[config.mk]
export PLATFORM = ihp-sg13g2
export DESIGN_NAME = rpm_pulse_cond
export DESIGN_NICKNAME = d
export VERILOG_FILES = /design/src/rtl/rpm_pulse_cond_pkg.sv /design/src/rtl/rpm_sync.sv /design/src/rtl/rpm_pulse_cond.sv
export SDC_FILE = /design/constraint.sdc
export NUM_CORES = 1
export LEC_CHECK = 0
export BUFFER_PORTS_ARGS = -buffer_cell sg13g2_buf_2
export CORE_ASPECT_RATIO = 1.5
export CORE_UTILIZATION = 50
export CTS_BUF_LIST = sg13g2_buf_16
export CTS_CLUSTER_SIZE = 4
export DETAILED_ROUTE_END_ITERATION = 10
export PLACE_DENSITY = 0.76
export SLEW_MARGIN = 20
export SYNTH_ARGS = -nofsm -noshare
export SYNTH_HDL_FRONTEND = slang
export SYNTH_SLANG_ARGS = --single-unit
[constraint.sdc]
create_clock -name clk -period 2.4 [get_ports clk]
set_input_delay 0.12 -clock clk [delete_from_list [all_inputs] [get_ports clk]]
set_output_delay 0.12 -clock clk [all_outputs]
set_load 0.01 [all_outputs]
[src/rtl/rpm_pulse_cond_pkg.sv]
// Shared constants and state encoding for the tachometer input conditioner.
package rpm_pulse_cond_pkg;

    localparam int RPM_WIDTH         = 16;
    localparam int RPM_DEB_DEFAULT   = 4;
    localparam int RPM_STALL_DEFAULT = 65535;

    typedef enum logic [1:0] {
        ST_LOW     = 2'd0,
        ST_QUAL_HI = 2'd1,
        ST_HIGH    = 2'd2,
        ST_QUAL_LO = 2'd3
    } cond_state_t;

endpackage

[src/rtl/rpm_sync.sv]
// N-stage resettable synchroniser for asynchronous single-bit inputs.
// Latency STAGES cycles; no backpressure.
module rpm_sync #(
    parameter int   STAGES    = 2,
    parameter logic RESET_VAL = 1'b0
) (
    input  logic clk,
    input  logic reset_n,
    input  logic d,
    output logic q
);

    logic [STAGES-1:0] ff;

    always_ff @(posedge clk or negedge reset_n) begin
        if (!reset_n) begin
            ff <= {STAGES{RESET_VAL}};
        end else begin
            ff <= {ff[STAGES-2:0], d};
        end
    end

    assign q = ff[STAGES-1];

endmodule

[src/rtl/rpm_pulse_cond.sv]
// Sensor conditioner: sync, debounce, edge strobe, stall detect, glitch count.
// Latency SYNC_STAGES+DEBOUNCE_CYCLES cycles to pulse; no backpressure.
module rpm_pulse_cond
    import rpm_pulse_cond_pkg::*;
#(
    parameter int SYNC_STAGES     = 2,
    parameter int DEBOUNCE_CYCLES = RPM_DEB_DEFAULT,
    parameter int STALL_CYCLES    = RPM_STALL_DEFAULT,
    parameter int EDGE            = 1
) (
    input  logic       clk,
    input  logic       reset_n,
    input  logic       sensor_in,
    input  logic       en,
    output logic       pulse,
    output logic       level,
    output logic       stalled,
    output logic [7:0] glitch_cnt
);

    localparam logic [7:0]           DEB_LIM   = 8'(DEBOUNCE_CYCLES);
    localparam logic [RPM_WIDTH-1:0] STALL_LIM = RPM_WIDTH'(STALL_CYCLES);

    logic                 s;
    cond_state_t          state;
    logic [7:0]           deb_cnt;
    logic [RPM_WIDTH-1:0] stall_cnt;
    logic                 acc_rise;
    logic                 acc_fall;
    logic                 pulse_set;

    rpm_sync #(
        .STAGES    (SYNC_STAGES),
        .RESET_VAL (1'b0)
    ) u_sync (
        .clk     (clk),
        .reset_n (reset_n),
        .d       (sensor_in),
        .q       (s)
    );

    always_comb begin
        acc_rise  = (state == ST_QUAL_HI) && s  && (deb_cnt == DEB_LIM);
        acc_fall  = (state == ST_QUAL_LO) && !s && (deb_cnt == DEB_LIM);
        pulse_set = en && ((EDGE != 0) ? acc_rise : acc_fall);
    end

    always_ff @(posedge clk or negedge reset_n) begin
        if (!reset_n) begin
            state      <= ST_LOW;
            deb_cnt    <= 8'd0;
            level      <= 1'b0;
            pulse      <= 1'b0;
            glitch_cnt <= 8'd0;
        end else begin
            pulse <= pulse_set;
            case (state)
                ST_LOW: begin
                    if (s) begin
                        state   <= ST_QUAL_HI;
                        deb_cnt <= 8'd1;
                    end
                end
                ST_QUAL_HI: begin
                    if (s) begin
                        if (deb_cnt == DEB_LIM) begin
                            state <= ST_HIGH;
                            level <= 1'b1;
                        end else begin
                            deb_cnt <= deb_cnt + 8'd1;
                        end
                    end else begin
                        state <= ST_LOW;
                        if (glitch_cnt != 8'hFF) glitch_cnt <= glitch_cnt + 8'd1;
                    end
                end
                ST_HIGH: begin
                    if (!s) begin
                        state   <= ST_QUAL_LO;
                        deb_cnt <= 8'd1;
                    end
                end
                ST_QUAL_LO: begin
                    if (!s) begin
                        if (deb_cnt == DEB_LIM) begin
                            state <= ST_LOW;
                            level <= 1'b0;
                        end else begin
                            deb_cnt <= deb_cnt + 8'd1;
                        end
                    end else begin
                        state <= ST_HIGH;
                        if (glitch_cnt != 8'hFF) glitch_cnt <= glitch_cnt + 8'd1;
                    end
                end
                default: state <= ST_LOW;
            endcase
        end
    end

    // An accepted pulse beats saturation in the same cycle.
    always_ff @(posedge clk or negedge reset_n) begin
        if (!reset_n) begin
            stall_cnt <= '0;
            stalled   <= 1'b0;
        end else if (!en || pulse_set) begin
            stall_cnt <= '0;
            stalled   <= 1'b0;
        end else if (stall_cnt != STALL_LIM) begin
            stall_cnt <= stall_cnt + 1'b1;
            stalled   <= (stall_cnt + 1'b1) == STALL_LIM;
        end
    end

endmodule

==> flow_metrics.py, run 1 <==
metrics = {
    "critical_path": {
        "worstSetupPathType": "register to register",
        "r2r-end": "stall_cnt[14]$_DFFE_PN0P_",
        "cpPeakStageDelay_ps": 300,
        "startpoint_type": "register",
        "worstReg2RegStart": "deb_cnt[4]$_DFFE_PN0P_",
        "worst_setup_path_end_kind": "register",
        "crit_slowest_cell": "o21ai_1",
        "cp.buffers_inverters": 1,
        "worstRegToRegCells": 5,
        "rrSetupSlack_ps": 1030,
        "cp_cell_sequence": "nor4_1, nand4_1, o21ai_1, buf_1, nor3_1",
        "worstPathRequired_ps": 2440,
        "crit_family": "simple AND/OR/NAND/NOR gates",
        "crit_arrival_ps": 1400,
        "path_max_fanout": 8,
    },
    "die": {
        "placementRows": 26,
        "num_tap_cells": 0,
        "pin_count": 15,
        "fp.coreArea_mm2": 0.00670,
        "start_util_pct": 52.5,
        "die_y_um": 138,
        "die_area_mm2": 0.0143,
        "dieWidth_um": 104,
    },
    "power": {
        "p_sw_uw": 411,
        "swShare_pct": 19.7,
        "p_per_area_mw_per_mm2": 510,
        "peakVddDrop_mv": 4.51,
        "p_clk_share_pct": 35.8,
        "combPwrFrac_pct": 12.2,
        "internal-power_uw": 1670,
        "p_leak_uw": 0.187,
        "p_seq_share_pct": 52.0,
    },
    "hold_path": {
        "whs_path_depth": 1,
        "hp-start": "sensor_in",
        "whs_endpoint": "u_sync.ff[0]$_DFF_PN0_",
        "hp-class": "input pin to register",
    },
    "final_layout": {
        "fin_area_mm2": 0.00409,
        "drive_above_1_share_pct": 12.8,
        "final_common_cell": "dfrbpq_1",
        "synthToLayoutAreaGrowth_pct": 16.1,
        "num-fill-cells": 344,
        "final_cell_mix": "dfrbpq_1 (39), a21oi_1 (20), nor3_1 (17), nor2_1 (17), nand2_1 (16)",
        "fin_nets": 240,
        "antenna_cells": 0,
    },
    "timing": {
        "fin_crit_ps": 1370,
        "setup_viol": 0,
        "worst_pin_slew_ps": 316,
        "hold_viol": 0,
        "drv_fanout": 0,
        "rsz0062_at_grt": "false",
        "setup_tns_ps": 0,
        "max_freq_mhz": 731,
        "slew_viol_final": 0,
        "clock_skew_ps": 3.24,
        "max_slew_margin_pct": 87.4,
        "fin_crit_sh_pct": 57.0,
    },
    "cts": {
        "clk_path_buf_depth": 2,
        "insertion_delay_ps": 160,
        "htreeDepth": 3,
        "cts_resized": 0,
        "clkSlewWorstSetupHoldPaths_ps": 20,
        "cts_root_buffer": "buf_16",
        "numCtsBuffers": 9,
        "cts.sinks": 39,
        "ctsHoldBuffers": 0,
        "cts_tree": "built",
        "cts_setup_buffers": 0,
    },
    "route": {
        "drc": 0,
        "wl_um": 5140,
        "via_count": 1500,
        "route.antenna.remaining_nets": 0,
        "vias_per_cell": 6.38,
        "drt_iter0_markers": 109,
        "drtPass1Iterations": 4,
        "avgRoutedWirePerCell_um": 21.9,
    },
    "place": {
        "portBuffers": 14,
        "post-dp-hpwl_um": 3710,
        "gp_congestion": 0.438,
        "placed_area_mm2": 0.00367,
    },
    "yosys": {
        "yosys.cell_types.count": 29,
        "ys_ff_latch": 39,
        "syn_avg_cell_area_um2": 17.3,
        "synth.net_count": 208,
        "seq_area_frac_synth_pct": 54.3,
        "synthCells": 204,
        "syn_area_mm2": 0.00352,
        "yosysWarnings": 1,
    },
    "grt": {
        "track_usage_pct": 5.55,
        "grt_start_max_net_pins": 9,
        "grt_pass1_wl_um": 8660,
        "grt_overflow_total": 0,
        "grt_pass1_vias": 1441,
        "antenna_found_initial": 0,
    },
    "status": {
        "status": "completed",
    },
    "job": {
        "max-cap-violations": 0,
    },
}
==> worst max path at each step <==
stage	startpoint	end	slack, ps	cells past startpoint
floorplan	stall_cnt[14]$_DFFE_PN0P_	stall_cnt[1]$_DFFE_PN0P_	1320	4
global placement	deb_cnt[4]$_DFFE_PN0P_	stall_cnt[14]$_DFFE_PN0P_	1030	5
detailed placement	deb_cnt[4]$_DFFE_PN0P_	stall_cnt[14]$_DFFE_PN0P_	1010	5
CTS	deb_cnt[4]$_DFFE_PN0P_	stall_cnt[14]$_DFFE_PN0P_	1000	5
global route	deb_cnt[4]$_DFFE_PN0P_	stall_cnt[13]$_DFFE_PN0P_	850	5
finish	deb_cnt[4]$_DFFE_PN0P_	stall_cnt[14]$_DFFE_PN0P_	1030	5
==> worst reg2reg max path: stages, from the launching register on <==
cell	delay (ps)
dfrbpq_1	200
nor4_1	230
nand4_1	230
o21ai_1	300
buf_1	220
nor3_1	80
==> metrics by stage <==
| step | cells | total power (uW) | setup slack, ps | hold slack (ps) | utilization (%) |
|---|---|---|---|---|---|
| 6_report | 235 | 2080 | 1030 | 49.8 | 61.0 |
| 5_1_grt | 235 | 2180 | 853 | 33.0 | 61.0 |
| 4_1_cts | 235 | 2100 | 1000 | 36.1 | 61.0 |
| 3_5_place_dp | 225 | 1350 | 1010 | 185 | 54.8 |
| 3_3_place_gp | 225 | 1340 | 1030 | 184 | 54.8 |
| 2_1_floorplan | 204 | 1250 | 1320 | 152 | - |
==> power groups by stage <==
stage               logic, uW  registers [uW]  clock network (uW)
detailed placement        256            1090                   0
global placement          251            1090                   0
CTS                       259            1090                 757
floorplan                 165            1080                   0
global route              291            1100                 785
finish                    254            1080                 747
==> sequential cells by signal, indices dropped and copies added (netlist names) <==
name        count
stall_cnt      16
deb_cnt         8
glitch_cnt      8
state           2
u_sync.ff       2
level           1
pulse           1
stalled         1
==> synthesized netlist by cell type <==
library cell	count	area, um^2
and4_2	1	16.3
nand2b_1	4	36.3
buf_1	1	7.26
nand3_1	5	45.4
nor3_2	3	49.0
xor2_1	3	43.5
a21o_1	3	38.1
nor3_1	17	154
a22oi_1	2	21.7
nand2_1	16	116
mux2_1	3	54.4
and4_1	5	72.6
nand2_2	1	10.9
inv_1	14	76.2
buf_8	1	23.6
nor4_2	2	43.5
a21oi_1	20	181
and3_1	1	12.7
xnor2_1	4	58.1
o21ai_1	12	109
or4_1	3	43.5
buf_4	1	14.5
nor2b_1	6	54.4
nor2_1	17	123
nand4_1	9	98.0
nor4_1	3	32.7
and2_1	7	63.5
buf_2	1	9.07
dfrbpq_1	39	1910
==> layer usage <==
| layer | vias up | track usage, % | routed length [um] |
|---|---|---|---|
| Metal4 | 0 | 0 | 68 |
| Metal3 | 17 | 6.94 | 1880 |
| Metal5 | - | 0 | 0 |
| Metal1 | 815 | - | - |
| Metal2 | 668 | 16.4 | 3190 |
==> logic make-up after synthesis <==
logic type | synth area share (%)
and+or+nand+nor | 27.6
AOI/OAI and AO/OA | 9.95
buffers and inverters | 3.71
xor gates and xnor gates | 2.89
DFF | 54.3
muxes | 1.55
==> area by class of cell <==
type                    instances  area (um^2)  area share (%)
flip-flops and latches         39         1910            46.8
clock inverters                 1         5.44           0.133
inverters                      14         76.2            1.87
repair buffers                 25          207            5.06
clock buffers                   9          408            9.99
multi-input cells             147         1480            36.2
Power figures use the tool's default switching activity.
==> run 2, diff against run 1 <==
ABC_AREA = 1   (was unset)
PLACE_DENSITY = 0.79   (was 0.76)
clock period = 1.11 ns   (was 2.4 ns; I/O delays follow)
==> run 2 against run 1 <==
The flow now finishes with violations (setup timing). Sequential power up 120%. Core utilization up 12 points. Highest routed layer unchanged. Fmax up 2.1%.
==> flow_metrics.py, run 2 <==
metrics = {
    "status": {
        "status": "complete, but fails checks",
        "violations": "setup timing",
    },
    "critical_path": {
        "cp_cell_sequence": "nand2_2, nor2_2, nand3_1, nor3_2, buf_1, nand3_1, nor3_2, nand3_1, buf_4, nand2_1",
        "crit_arrival_ps": 1380,
        "worst_setup_path_end_kind": "register",
        "cp_common_cell": "nand3_1",
        "path_max_fanout": 7,
        "cpPeakStageDelay_ps": 180,
        "worstSetupPathType": "register to register",
        "startpoint_type": "register",
        "worstPathRequired_ps": 1150,
        "crit_slowest_cell": "dfrbpq_2",
    },
    "yosys": {
        "ys_top_cells_by_count": "nand2_1 (43), dfrbpq_1 (39), inv_1 (30)",
        "yosysWarnings": 1,
        "yosysMostFrequentCell": "nand2_1",
        "syn_avg_cell_area_um2": 15.6,
        "yosys.cell_types.count": 23,
        "yosys-top-cells-area": "dfrbpq_1 (56%), nand2_1 (9.1%), inv_1 (4.8%), nor2_1 (4.7%), a21oi_1 (4.0%)",
        "synth.net_count": 224,
        "synthCells": 220,
        "seq_area_frac_synth_pct": 55.7,
        "yosys_most_used_dff": "dfrbpq_1",
        "syn_area_mm2": 0.00343,
        "synth_area_leader_cell": "dfrbpq_1",
        "synth_top_area_share_pct": 55.7,
        "ys_ff_latch": 39,
    },
    "grt": {
        "grt_overflow_total": 0,
        "gr-usage-metal4_pct": 0.585,
        "antenna_found_initial": 0,
        "grt_pass1_vias": 1821,
        "metal3_usage_pct": 8.34,
        "track_usage_pct": 7.54,
        "top_usage_layer": "Metal2",
        "use_metal2_pct": 23.9,
        "grt_start_max_net_pins": 9,
        "grt_pass1_wl_um": 11200,
    },
    "final_layout": {
        "multi_input_area_mm2": 0.00151,
        "num-fill-cells": 310,
        "drive_above_1_share_pct": 26.9,
        "final_common_cell": "buf_1",
        "largest_register_ffs": 16,
        "synthToLayoutAreaGrowth_pct": 41.3,
        "reg_top3": "stall_cnt: 16 flops, deb_cnt: 8 flops, glitch_cnt: 8 flops",
        "finish.utilization_pct": 73.4,
        "antenna_cells": 0,
        "final_cell_mix": "buf_1 (80), inv_1 (30), dfrbpq_1 (30)",
        "regArea_mm2": 0.00193,
        "fin_nets": 335,
        "regMostFlops": "stall_cnt",
    },
    "cts": {
        "clk_path_buf_depth": 2,
        "clkSlewWorstSetupHoldPaths_ps": 20,
        "cts_tree": "built",
        "cts_root_buffer": "buf_16",
        "htreeDepth": 3,
        "insertion_delay_ps": 160,
        "numCtsBuffers": 9,
        "cts.sinks": 39,
    },
    "route": {
        "dr_wl_metal4_um": 582,
        "avgRoutedWirePerCell_um": 21.2,
        "vias_per_cell": 5.57,
        "drt_iter0_markers": 171,
        "route.antenna.remaining_nets": 0,
        "wl_um": 7110,
        "metal2Wirelength_um": 4330,
        "drc": 0,
        "via_count": 1865,
        "drtPass1Iterations": 4,
        "dr_wl_metal3_um": 2190,
    },
    "timing": {
        "rsz0062_at_grt": "true",
        "setup_viol": 24,
        "setup_ws_ps": -231,
        "worst_pin_slew_ps": 234,
        "max_slew_margin_pct": 90.7,
        "fin_crit_ps": 1340,
        "fin_crit_sh_pct": 121,
        "setup_tns_ps": -3570,
        "clock_skew_ps": 4.99,
        "hold_viol": 0,
        "drv_fanout": 0,
        "max_freq_mhz": 746,
        "slew_viol_final": 0,
    },
    "die": {
        "placementRows": 26,
        "pin_count": 15,
        "fp.coreArea_mm2": 0.00660,
        "start_util_pct": 51.9,
        "die_y_um": 136,
        "die_area_mm2": 0.0140,
        "num_tap_cells": 0,
        "dieWidth_um": 103,
    },
    "power": {
        "power_uw": 5020,
        "p_per_area_mw_per_mm2": 1040,
        "peakVddDrop_mv": 7.44,
        "p_leak_uw": 0.143,
    },
    "hold_path": {
        "hp-class": "input pin to register",
    },
    "place": {
        "portBuffers": 14,
        "post-dp-hpwl_um": 4310,
        "gp_congestion": 0.460,
    },
    "job": {
        "max-cap-violations": 0,
    },
}
==> run 2: worst paths after layout <==
path | slack [ps] | startpoint | depth (start not counted) | endpoint
setup reg to reg | -230 | stall_cnt[2]$_DFFE_PN0P_ | 10 | stall_cnt[8]$_DFFE_PN0P_
hold / removal | 80 | en | 3 | pulse$_DFF_PN0_
max in group asynchronous | 630 | reset_n | 3 | glitch_cnt[6]$_DFFE_PN0P_
setup / recovery | -230 | stall_cnt[2]$_DFFE_PN0P_ | 10 | stall_cnt[8]$_DFFE_PN0P_
hold reg to reg | 210 | u_sync.ff[0]$_DFF_PN0_ | 0 | u_sync.ff[1]$_DFF_PN0_
min in group asynchronous | 120 | reset_n | 1 | deb_cnt[4]$_DFFE_PN0P_
==> run 2: area by class of cell <==
class                           count  share of cell area [%]
Inverter                           30                    3.67
Timing Repair Buffer              102                    16.4
Sequential cell                    39                    39.8
Clock inverter                      6                   0.674
Multi-Input combinational cell    149                    31.1
Clock buffer                        9                    8.43
==> run 2: where the power goes <==
part           switching, uW  internal, uW  total (uW)
clock network            474          1190        1670
logic                    566           411         977
registers                118          2260        2380
==> run 2: through the flow <==
stage | hold slack, ps | std cells | setup slack, ps | cell area, um^2
detailed placement | 148 | 277 | -120 | 3890
global route | 79.2 | 335 | -318 | 4840
floorplan | 87.7 | 220 | -190 | 3440
CTS | 73.9 | 326 | -130 | 4670
finish | 84.2 | 335 | -231 | 4840
global placement | 147 | 277 | -82.9 | 3890
==> run 2: cells by family after synthesis <==
| group | Yosys count | synth area share (%) |
|---|---|---|
| buffers and inverters | 32 | 5.40 |
| AND/OR/NAND/NOR | 110 | 26.8 |
| AO/OA/AOI/OAI | 30 | 8.25 |
| XOR/XNOR | 9 | 3.81 |
| flip-flops | 39 | 55.7 |
==> run 2: repair_timing <==
action	in CTS	in global routing
gates resized for setup	23	32
setup endpoints to repair	27	35
cloned	0	0
pin swaps	9	18
setup buffers	34	13
hold endpoints to repair	1	0
hold buffers	1	0
==> run 2: critical path, delay by kind of cell (launching register included) <==
family | cells | cell delay [ps]
buf+inv | 2 | 240
flops | 1 | 180
simple gates | 8 | 780
==> run 2: per-layer routing <==
metal	part of all wire (%)	vias to the layer above
Metal2	61	803
Metal1	-	975
Metal5	0	-
Metal4	8.2	0
Metal3	31	87
==> run 3, diff against run 2 <==
PLACE_DENSITY = 0.77   (was 0.79)
clock period = 1.6 ns   (was 1.11 ns; I/O delays follow)
==> run 3 against run 2 <==
The flow now finishes without violations. Global-route usage shrank 1.8 points. Count of clock-buffer cells in the layout is the same. Highest routed layer unchanged. Critical path depth down 1. Fmax decreased by 1.0%. Via count is 19% lower. Clock power decreased by 33%. Sequential share of layout area grew 6.9 points.
==> flow_metrics.py, run 3 (same netlist as run 2, synthesis figures left out) <==
metrics = {
    "status": {
        "status": "completed",
    },
    "critical_path": {
        "startpoint_type": "register",
        "path_max_fanout": 8,
        "startpoint": "stall_cnt[0]$_DFFE_PN0P_",
        "worstPathRequired_ps": 1640,
        "worst_setup_path_end_kind": "register",
        "worstReg2RegStart": "stall_cnt[0]$_DFFE_PN0P_",
        "worstSetupPathType": "register to register",
        "crit_arrival_ps": 1390,
        "worstRegToRegCells": 9,
    },
    "job": {
        "max-cap-violations": 0,
    },
    "timing": {
        "worst_pin_slew_ps": 271,
        "drv_fanout": 0,
        "hold_viol": 0,
        "fin_crit_ps": 1350,
        "setup_viol": 0,
        "fin_crit_sh_pct": 84.7,
        "max_slew_margin_pct": 89.2,
        "setup_tns_ps": 0,
        "hold_ws_ps": 110,
        "clock_skew_ps": 1.72,
        "slew_viol_final": 0,
        "max_freq_mhz": 738,
        "rsz0062_at_grt": "false",
    },
    "cts": {
        "insertion_delay_ps": 160,
        "cts.sinks": 39,
        "clkSlewWorstSetupHoldPaths_ps": 20,
        "cts_root_buffer": "buf_16",
        "numCtsBuffers": 9,
        "clk_path_buf_depth": 2,
        "cts_tree": "built",
        "htreeDepth": 3,
        "cts_resized": 0,
    },
    "route": {
        "route.antenna.remaining_nets": 0,
        "avgRoutedWirePerCell_um": 19.7,
        "drc": 0,
        "via_count": 1510,
        "drtPass1Iterations": 4,
        "drt_iter0_markers": 69,
        "vias_per_cell": 5.79,
        "wl_um": 5140,
    },
    "final_layout": {
        "regMostFlops": "stall_cnt",
        "antenna_cells": 0,
        "reg_top3": "stall_cnt: 16 flops, deb_cnt: 8 flops, glitch_cnt: 8 flops",
        "fin_nets": 266,
        "largest_register_ffs": 16,
        "num-fill-cells": 349,
        "drive_above_1_share_pct": 10.7,
        "synthToLayoutAreaGrowth_pct": 19.5,
        "final_common_cell": "nand2_1",
        "finalNonFillerCells": 261,
        "final_cell_mix": "nand2_1 (43), dfrbpq_1 (39), inv_1 (31)",
    },
    "place": {
        "post-dp-hpwl_um": 3880,
        "portBuffers": 14,
        "gp_congestion": 0.467,
        "dp_cells": 246,
    },
    "grt": {
        "grt_pass1_wl_um": 8520,
        "antenna_found_initial": 0,
        "grt_start_max_net_pins": 9,
        "grt_pass1_vias": 1486,
        "grt_overflow_total": 0,
        "track_usage_pct": 5.73,
    },
    "hold_path": {
        "hp-class": "input pin to register",
        "hp-start": "en",
        "whs_path_depth": 3,
    },
    "power": {
        "peakVddDrop_mv": 7.95,
        "p_per_area_mw_per_mm2": 787,
        "p_leak_uw": 0.181,
    },
    "die": {
        "die_area_mm2": 0.0140,
        "dieWidth_um": 103,
        "placementRows": 26,
        "start_util_pct": 51.9,
        "die_y_um": 136,
        "pin_count": 15,
        "fp.coreArea_mm2": 0.00660,
        "num_tap_cells": 0,
    },
}
[run 3: cell types whose count changed in the layout (fill, tap and decap cells not counted), sizes merged]
cell and delta:
buf -69, inv -5
[run 3: final cells by class]
class                      count  area (um^2)  share of cell area, %
sequential                    39         1910                   46.6
multi-input combinational    149         1330                   32.6
clock buffer                   9          408                   9.96
timing repair buffer          33          276                   6.73
inverter                      30          163                   3.99
clock inverter                 1         5.44                  0.133
[run 3: path summary, 6_finish.rpt]
path | to | slack [ps]
setup / recovery | stall_cnt[7]$_DFFE_PN0P_ | 250
max in group asynchronous | stalled$_DFFE_PN0P_ | 950
hold / removal | pulse$_DFF_PN0_ | 110
setup reg to reg | stall_cnt[7]$_DFFE_PN0P_ | 250
hold reg to reg | u_sync.ff[1]$_DFF_PN0_ | 190
min in group asynchronous | glitch_cnt[6]$_DFFE_PN0P_ | 140
[run 3: report_power, final]
part	switching [uW]	internal [uW]
Combinational	278	189
Clock	307	817
Sequential	80.9	1550
[run 3: per-stage QoR]
| step | setup WS (ps) | cell area (um^2) | total power [uW] | util (%) |
|---|---|---|---|---|
| after floorplan | 284 | 3430 | 1910 | - |
| after global placement | 223 | 3640 | 2070 | 55.1 |
| after detailed placement | 243 | 3640 | 2080 | 55.1 |
| after CTS | 232 | 4050 | 3220 | 61.3 |
| after global routing | 66.1 | 4100 | 3350 | 62.0 |
| final | 246 | 4100 | 3220 | 62.0 |
[run 3: critical path, cell delays in order, from the launching register on]
cell,delay (ps)
dfrbpq_1,210
nand2_2,110
nor2_2,80
nand3_1,120
nor3_2,180
nand3_1,150
nor3_2,90
nand3_1,90
buf_1,160
nand2_1,60
[run 3: what timing repair did]
item	CTS	global route
setup endpoints to repair	0	1
setup buffers	0	4
hold buffers	0	1
hold endpoints to repair	0	1
[run 3: per-layer routing]
layer   routed length (um)  GRT usage [%]  share of wire (%)
Metal2                3180           18.0                 62
Metal5                   0              0                  0
Metal4                 205          0.183                4.0
Metal3                1760           6.67                 34
